===== config.mk =====
export PLATFORM = ihp-sg13g2
export DESIGN_NAME = scpu_hazard_unit
export DESIGN_NICKNAME = d
export VERILOG_FILES = /design/src/rtl/scpu_pkg.sv /design/src/rtl/scpu_fwd_match.sv /design/src/rtl/scpu_hazard_unit.sv
export SDC_FILE = /design/constraint.sdc
export NUM_CORES = 1
export LEC_CHECK = 0
export CELL_PAD_IN_SITES_DETAIL_PLACEMENT = 2
export CELL_PAD_IN_SITES_GLOBAL_PLACEMENT = 2
export CORE_MARGIN = 20
export CORE_UTILIZATION = 39
export CTS_CLUSTER_SIZE = 4
export DETAILED_ROUTE_END_ITERATION = 10
export DONT_BUFFER_PORTS = 1
export PLACE_DENSITY = 0.79
export SLEW_MARGIN = 10
export SYNTH_ARGS = -nofsm -noshare
export SYNTH_HDL_FRONTEND = slang
export SYNTH_HIERARCHICAL = 1
export SYNTH_SLANG_ARGS = --single-unit

===== constraint.sdc =====
create_clock -name clk -period 2.1 [get_ports clk]
set_input_delay 0.315 -clock clk [delete_from_list [all_inputs] [get_ports clk]]
set_output_delay 0.315 -clock clk [all_outputs]
set_load 0.01 [all_outputs]

===== src/rtl/scpu_pkg.sv =====
// Shared constants and helpers for the 8-bit pipelined core's
// hazard detection and forwarding logic.
package scpu_pkg;

  localparam int FWD_RF   = 0;
  localparam int LAT_ALU  = 1;
  localparam int LAT_LOAD = 2;

  function automatic int ra_w(input int nreg);
    return (nreg > 1) ? $clog2(nreg) : 1;
  endfunction

endpackage


===== src/rtl/scpu_fwd_match.sv =====
// Per-source scoreboard match: youngest matching writer wins,
// then a ready check decides between forwarding and stalling.
module scpu_fwd_match
  import scpu_pkg::*;
#(
  parameter int DATA_W = 8,
  parameter int RA_W   = 2,
  parameter int DEPTH  = 3,
  parameter int FWD_EN = 1,
  localparam int SEL_W = $clog2(DEPTH + 1)
) (
  input  logic                    used,
  input  logic [RA_W-1:0]         rs,
  input  logic [DEPTH-1:0]        ent_v,
  input  logic [DEPTH*RA_W-1:0]   ent_rd,
  input  logic [DEPTH-1:0]        ent_load,
  input  logic [DEPTH*DATA_W-1:0] fwd_data,
  output logic                    hazard,
  output logic [SEL_W-1:0]        sel,
  output logic [DATA_W-1:0]       val
);

  logic hit;
  logic hit_load;
  int   idx;

  always_comb begin
    hazard   = 1'b0;
    sel      = SEL_W'(FWD_RF);
    val      = '0;
    hit      = 1'b0;
    hit_load = 1'b0;
    idx      = 0;
    // scan oldest to youngest so the youngest match is the last kept
    for (int i = DEPTH - 1; i >= 0; i--) begin
      if (ent_v[i] && (ent_rd[i*RA_W +: RA_W] == rs)) begin
        hit      = 1'b1;
        hit_load = ent_load[i];
        idx      = i;
      end
    end
    if (used && hit) begin
      if ((FWD_EN != 0) &&
          (idx >= (hit_load ? LAT_LOAD : LAT_ALU))) begin
        sel = SEL_W'(idx + 1);
        val = fwd_data[idx*DATA_W +: DATA_W];
      end else begin
        hazard = 1'b1;
      end
    end
  end

endmodule


===== src/rtl/scpu_hazard_unit.sv =====
// Scoreboard-based RAW hazard unit: forwarding select, stall,
// branch flush and a saturating stall-cycle counter.
module scpu_hazard_unit
  import scpu_pkg::*;
#(
  parameter int DATA_W = 8,
  parameter int NREG   = 4,
  parameter int DEPTH  = 3,
  parameter int FWD_EN = 1,
  parameter int CNT_W  = 16,
  localparam int RA_W  = ra_w(NREG),
  localparam int SEL_W = $clog2(DEPTH + 1)
) (
  input  logic                    clk,
  input  logic                    rst,
  input  logic                    id_valid,
  input  logic [RA_W-1:0]         id_rs1,
  input  logic [RA_W-1:0]         id_rs2,
  input  logic                    id_use1,
  input  logic                    id_use2,
  input  logic                    id_wr_en,
  input  logic [RA_W-1:0]         id_rd,
  input  logic                    id_is_load,
  input  logic                    br_taken,
  input  logic [DEPTH*DATA_W-1:0] fwd_data,
  output logic                    stall,
  output logic                    flush,
  output logic [SEL_W-1:0]        fwd_sel1,
  output logic [SEL_W-1:0]        fwd_sel2,
  output logic [DATA_W-1:0]       fwd_val1,
  output logic [DATA_W-1:0]       fwd_val2,
  output logic [CNT_W-1:0]        stall_cnt
);

  logic [DEPTH-1:0]      sb_v;
  logic [DEPTH-1:0]      sb_load;
  logic [DEPTH*RA_W-1:0] sb_rd;
  logic                  haz1;
  logic                  haz2;
  logic                  issue;

  assign stall = id_valid & (haz1 | haz2);
  assign flush = br_taken & ~stall;
  // a flushed branch still issues; only the IF slot is killed
  assign issue = id_valid & ~stall;

  scpu_fwd_match #(
    .DATA_W (DATA_W),
    .RA_W   (RA_W),
    .DEPTH  (DEPTH),
    .FWD_EN (FWD_EN)
  ) u_m1 (
    .used     (id_use1),
    .rs       (id_rs1),
    .ent_v    (sb_v),
    .ent_rd   (sb_rd),
    .ent_load (sb_load),
    .fwd_data (fwd_data),
    .hazard   (haz1),
    .sel      (fwd_sel1),
    .val      (fwd_val1)
  );

  scpu_fwd_match #(
    .DATA_W (DATA_W),
    .RA_W   (RA_W),
    .DEPTH  (DEPTH),
    .FWD_EN (FWD_EN)
  ) u_m2 (
    .used     (id_use2),
    .rs       (id_rs2),
    .ent_v    (sb_v),
    .ent_rd   (sb_rd),
    .ent_load (sb_load),
    .fwd_data (fwd_data),
    .hazard   (haz2),
    .sel      (fwd_sel2),
    .val      (fwd_val2)
  );

  always_ff @(posedge clk) begin
    if (rst) begin
      sb_v    <= '0;
      sb_load <= '0;
      sb_rd   <= '0;
    end else begin
      sb_v    <= {sb_v[DEPTH-2:0], issue & id_wr_en};
      sb_load <= {sb_load[DEPTH-2:0], id_is_load};
      sb_rd   <= {sb_rd[(DEPTH-1)*RA_W-1:0], id_rd};
    end
  end

  always_ff @(posedge clk) begin
    if (rst) begin
      stall_cnt <= '0;
    end else if (stall && (stall_cnt != '1)) begin
      stall_cnt <= stall_cnt + 1'b1;
    end
  end

endmodule

==> impl_metrics.csv, run 1 <==
group,metric,value,unit
worst_setup_path,reg2reg_to,"stall_cnt[7]",
cells_and_area,nNetsFinal,326,
power,clockPowerShare,0.209,
worst_setup_path,start_kind,"flip-flop",
clock_network,h-tree-depth,2,
timing,fmax,580.6,MHz
min_path,hp-start,"rst",
timing,finalWorstSetupSlack,0.3775,ns
clock_network,cts_tree,"built",
worst_setup_path,cp_slowest_cell,"nand3b_1",
detailed_routing,wl_metal4,50,µm
floorplanning,initial_core_util,0.4051,
cells_and_area,area_growth,4.961,%
detailed_routing,routed_via_density,6.289,
worst_setup_path,cpLargestDelayFamily,"simple AND/OR/NAND/NOR gates",
timing,hold_ws,0.1731,ns
power,cell_internal_pwr,0.0008155,W
power,power_leakage,328.4,nW
timing,worst_pin_slew,0.3520,ns
detailed_routing,wl_per_cell,31.69,µm
timing,finalCriticalPeriod,1.722,ns
detailed_routing,drtIter0Drc,95,
power,p_per_area,246.4,nW/µm²
worst_setup_path,crit_chain,"xnor2_1, nand3_1, mux2_1, nand3b_1, buf_8, nor3_2",
timing,hold_viol,0,
floorplanning,coreArea,9208,µm²
global_route,gr-usage-metal4,0,
global_route,grt_pass1_wl,13920,µm
worst_setup_path,r2r_cells,9,
floorplanning,rows,25,
synthesis,avgSynthCellArea,14.63,µm²
worst_setup_path,r2r_setup_slack,0.52,ns
min_path,holdPathEnd,"stall_cnt[5]",
detailed_routing,antenna_left,0,
floorplanning,die_w,137.8,µm
power,p_seq_frac,0.731,
clock_network,clk_path_buf_depth,2,
cells_and_area,fin_util,0.4252,
worst_setup_path,worstReg2RegStart,"sb_rd[3]",
power,switchingPower,0.0001489,W
global_route,antenna_found_initial,0,
detailed_routing,drt_pass1_iterations,4,
worst_setup_path,arrival,1.41,ns
clock_network,cts-hold-fix-buffers,0,
worst_setup_path,crit_fanout,6,
power,max-vdd-ir-drop,2.304,mV
worst_setup_path,cpPeakStageDelay,0.27,ns
timing,fin_setup_tns,0,ns
run,max_cap_violations,0,
clock_network,postCtsSetupBuffers,0,
clock_network,cts_inserted_buffers,5,
worst_setup_path,end_kind,"primary output",
timing,rsz0062_at_grt,"false",
detailed_routing,metal2_length,4833,µm
detailed_routing,num_vias,1805,
timing,final-setup-viol-count,0,
synthesis,syn_inst,255,
power,swShare,0.1543,
power,power_frac_comb,0.060,
timing,fanout_violations,0,
min_path,min_path_cells,1,
worst_setup_path,critPathBufInv,1,
timing,fin_worst_skew,0.003963,ns
detailed_routing,drc,0,
global_route,grt_util_metal3,0.1045,
cells_and_area,drive_gt1_frac,0.09059,
timing,finalCritPeriodShare,0.8202,
global_route,grt_use_metal2,0.1633,
global_route,gr-total-overflow,0,
clock_network,cts_root_buf,"buf_4",
global_route,grt_max_degree,27,
placed_design,placed_cells,281,
floorplanning,die-area,18990,µm²
clock_network,clk_pin_slew,0.05,ns
synthesis,netlist_area,3730,µm²
floorplanning,n_tap_cell,0,
placed_design,dpl.hpwl,7535,µm
timing,finalMaxSlewViolations,0,
detailed_routing,wl,9094,µm
global_route,grt_use_total,0.06521,
placed_design,dpl_worst_slack,0.4323,ns
global_route,first_global_vias,1985,
cells_and_area,diodes,0,
placed_design,portBuffers,0,
worst_setup_path,cp.required,1.78,ns
floorplanning,dieHeight,137.8,µm
global_route,grt_most_used_layer,"Metal2",
timing,relSlewSlack,0.8596,
floorplanning,io_pins,76,
worst_setup_path,critPathKind,"flip-flop to primary output",
clock_network,clkLatencyLatePin,0.19,ns
clock_network,post_cts_resize_count,0,
min_path,min_path_type,"input pin to flip-flop",
clock_network,cts.sink_count,27,
cells_and_area,layoutNonFillerInstCount,287,
placed_design,gp_congestion,0.5846,
detailed_routing,metal3_length,4209,µm
run_status,status,"finished clean",
cells_and_area,fillers,653,
synthesis,yosysWarnings,5,
registers in the layout, indices dropped and copies added, names as in the netlist:
signal / cells
sb_load: 2
sb_rd: 6
sb_v: 3
stall_cnt: 16
power by group through the flow:
stage,Sequential (W),Combinational (W),Clock (W)
finish,0.000706,0.0000577,0.000201
global route,0.000704,0.0000648,0.000230
CTS,0.000705,0.0000568,0.000216
detailed placement,0.000716,0.0000566,0
global placement,0.000715,0.0000554,0
floorplan,0.000714,0.0000532,0
layer usage:
metal / up-vias / share of wire
Metal5: - / 0
Metal4: 0 / 0.0055
Metal3: 13 / 0.46
Metal2: 851 / 0.53
Metal1: 941 / -
how the worst max path moves through the flow:
stage	start	endpoint	slack, ns	depth (start not counted)
CTS	sb_rd[3]	fwd_val1[3]	0.34	6
floorplan	id_rs1[0]	stall_cnt[10]	0.40	10
global route	sb_rd[2]	fwd_val1[2]	0.23	6
detailed placement	id_rs2[0]	stall_cnt[11]	0.43	8
global placement	id_rs2[0]	stall_cnt[11]	0.44	8
finish	sb_rd[3]	fwd_val1[3]	0.38	6
through the flow:
step,power (W),instance area [µm²]
floorplan,0.0007674,3919
global placement,0.0007708,3837
detailed placement,0.0007724,3837
CTS,0.0009778,3915
global route,0.0009996,3915
finish,0.0009647,3915
layout by cell type, fill, tap and decap left out, types with 6 or more instances in the layout:
cell      instances
a21oi_1          11
nor2b_1          16
and3_1           20
dfrbpq_1         27
inv_1            15
nor3_1            6
xnor2_1          12
buf_1            17
nor3_2           18
o21ai_1          25
nand3_1          27
mux2_1            6
nor2_1           30
tiehi            27
final cells by class:
type / instances / area, µm² / area share
clock buffer: 5 / 72.58 / 0.01854
clock inverter: 1 / 5.443 / 0.001390
inverter: 14 / 76.20 / 0.01946
multi-input combinational: 195 / 2096 / 0.5352
sequential: 27 / 1323 / 0.3378
tie: 27 / 196.0 / 0.05005
timing repair buffer: 18 / 147.0 / 0.03753
Note: power is estimated with default switching activity, not from simulation.
==> run 2, diff against run 1 <==
--- a/config.mk
+++ b/config.mk
@@ -5,14 +5,15 @@
 export SDC_FILE = /design/constraint.sdc
 export NUM_CORES = 1
 export LEC_CHECK = 0
+export ABC_AREA = 1
 export CELL_PAD_IN_SITES_DETAIL_PLACEMENT = 2
 export CELL_PAD_IN_SITES_GLOBAL_PLACEMENT = 2
 export CORE_MARGIN = 20
-export CORE_UTILIZATION = 39
+export CORE_UTILIZATION = 33
 export CTS_CLUSTER_SIZE = 4
 export DETAILED_ROUTE_END_ITERATION = 10
 export DONT_BUFFER_PORTS = 1
-export PLACE_DENSITY = 0.79
+export PLACE_DENSITY = 0.74
 export SLEW_MARGIN = 10
 export SYNTH_ARGS = -nofsm -noshare
 export SYNTH_HDL_FRONTEND = slang
==> constraint.sdc (replaced) <==
create_clock -name clk -period 1.4 [get_ports clk]
set_input_delay 0.21 -clock clk [delete_from_list [all_inputs] [get_ports clk]]
set_output_delay 0.21 -clock clk [all_outputs]
set_load 0.01 [all_outputs]
==> run 2 against run 1 <==
  * The flow now finishes with violations (setup timing)
  * Highest routed layer unchanged
  * Power is 58% higher
  * Largest cell class unchanged
  * Clock skew is 0.0018 ns lower
  * Final cell count is 38% higher
  * Synthesized cell count is 16% higher
  * Non-clock buffer count is 57 higher
  * Register-to-register slack worse by 0.67 ns
  * Synthesized area is 0.63% higher
==> impl_metrics.csv, run 2 <==
group,metric,value,unit
run_status,status,"finished, violations left",
run_status,violations,"setup timing",
global_route,grt_pass1_wl,16040,µm
worst_setup_path,crit_fanout,7,
clock_network,clk_pin_slew,0.05,ns
timing,finalCriticalPeriod,1.579,ns
worst_setup_path,arrival,1.37,ns
placed_design,gp_congestion,0.5115,
synthesis,syn_inst,297,
worst_setup_path,critPathKind,"flip-flop to primary output",
detailed_routing,drt_pass1_iterations,4,
detailed_routing,drtIter0Drc,105,
min_path,min_path_type,"input pin to flip-flop",
cells_and_area,fin_area,4999,µm²
global_route,gr-total-overflow,0,
detailed_routing,drc,0,
floorplanning,dieHeight,146.7,µm
worst_setup_path,cp.required,1.19,ns
floorplanning,rows,27,
run,max_cap_violations,0,
placed_design,dpl.hpwl,8293,µm
floorplanning,coreArea,10830,µm²
timing,hold_viol,0,
cells_and_area,layout_commonest_cell,"nand3_1",
timing,fmax,633.4,MHz
synthesis,yosysWarnings,5,
power,max-vdd-ir-drop,4.958,mV
timing,finalWorstSetupSlack,-0.1787,ns
global_route,grt_max_degree,19,
floorplanning,n_tap_cell,0,
cells_and_area,diodes,0,
clock_network,cts_tree,"built",
detailed_routing,num_vias,2113,
floorplanning,die-area,21510,µm²
global_route,grt_use_total,0.06667,
clock_network,cts-hold-fix-buffers,0,
clock_network,clkLatencyLatePin,0.20,ns
synthesis,netlist_area,3754,µm²
placed_design,post_dp_cell_area,4215,µm²
cells_and_area,fin_util,0.4617,
worst_setup_path,start_kind,"flip-flop",
global_route,antenna_found_initial,0,
timing,fanout_violations,0,
cells_and_area,fillers,756,
detailed_routing,wl_per_cell,27.26,µm
cells_and_area,largest_reg_flops,16,
clock_network,clk_path_buf_depth,2,
cells_and_area,regMostFlops,"stall_cnt",
cells_and_area,layout_common_cells,"52 x nand3_1, 49 x buf_1, 42 x nand2_1",
cells_and_area,reg_top3,"stall_cnt: 16 flops, sb_rd: 6 flops, sb_v: 3 flops",
floorplanning,io_pins,76,
floorplanning,die_w,146.7,µm
placed_design,dpl_worst_slack,-0.1810,ns
cells_and_area,drive_gt1_frac,0.3266,
timing,worst_pin_slew,0.2129,ns
clock_network,cts.sink_count,27,
clock_network,h-tree-depth,2,
detailed_routing,routed_via_density,5.349,
timing,rsz0062_at_grt,"true",
clock_network,cts_root_buf,"buf_4",
cells_and_area,area_growth,33.16,%
timing,relSlewSlack,0.9151,
power,p_per_area,304.5,nW/µm²
floorplanning,initial_core_util,0.3467,
detailed_routing,wl,10770,µm
timing,final-setup-viol-count,35,
synthesis,avgSynthCellArea,12.64,µm²
power,power_leakage,379.4,nW
cells_and_area,nNetsFinal,432,
timing,finalCritPeriodShare,1.128,
timing,fin_worst_skew,0.002119,ns
detailed_routing,antenna_left,0,
placed_design,portBuffers,0,
clock_network,cts_inserted_buffers,5,
worst_setup_path,end_kind,"primary output",
global_route,first_global_vias,2291,
timing,finalMaxSlewViolations,0,
run 2: layout make-up:
class | instances | area, µm² | area share
sequential | 27 | 1339 | 0.2679
tie | 27 | 196.0 | 0.03920
multi-input combinational | 234 | 2304 | 0.4610
inverter | 24 | 165.1 | 0.03303
clock inverter | 1 | 5.443 | 0.001089
clock buffer | 7 | 87.09 | 0.01742
timing repair buffer | 75 | 901.8 | 0.1804
run 2: timing repair:
action                                  in CTS  in global routing
cloned                                       0                  0
pin swaps                                   18                 27
setup buffers                               22                 14
resized for setup                           66                 37
endpoints found under the setup margin      37                 38
run 2: routing by layer:
layer	part of all wire	GRT usage	wire, µm
Metal2	0.59	0.1835	6373
Metal3	0.39	0.09431	4233
Metal4	0.015	0	162
Metal5	0	0	0
run 2: report_power, final:
group | switching, W | internal [W]
clock | 0.000175 | 0.000151
combinational | 0.0000697 | 0.0000606
sequential | 0.00000782 | 0.00106
run 2: final timing paths:
check	from	end	slack, ns	cells past startpoint
hold reg to reg	sb_load[0]	sb_load[1]	0.26	1
setup reg to reg	sb_rd[0]	stall_cnt[8]	-0.15	14
setup / recovery	sb_rd[2]	fwd_val1[6]	-0.18	10
hold / removal	rst	sb_load[0]	0.06	1
run 2: critical path: stages, from the launching register on:
cell	delay, ns
dfrbpq_2	0.22
nand2b_2	0.12
nand3_1	0.07
buf_1	0.10
nand3_1	0.11
o21ai_1	0.08
buf_1	0.10
buf_2	0.08
nand2_2	0.09
buf_8	0.12
nor2_2	0.10
run 2: through the flow:
stage / hold WS, ns / TNS (ns) / power, W / std cells
2_1_floorplan: 0.2464 / -0.2954 / 0.001164 / 323
3_3_place_gp: 0.2497 / -0.4650 / 0.001180 / 363
3_5_place_dp: 0.2500 / -2.138 / 0.001184 / 363
4_1_cts: 0.06817 / -4.812 / 0.001532 / 389
5_1_grt: 0.06417 / -9.405 / 0.001586 / 395
6_report: 0.06395 / -4.155 / 0.001522 / 395
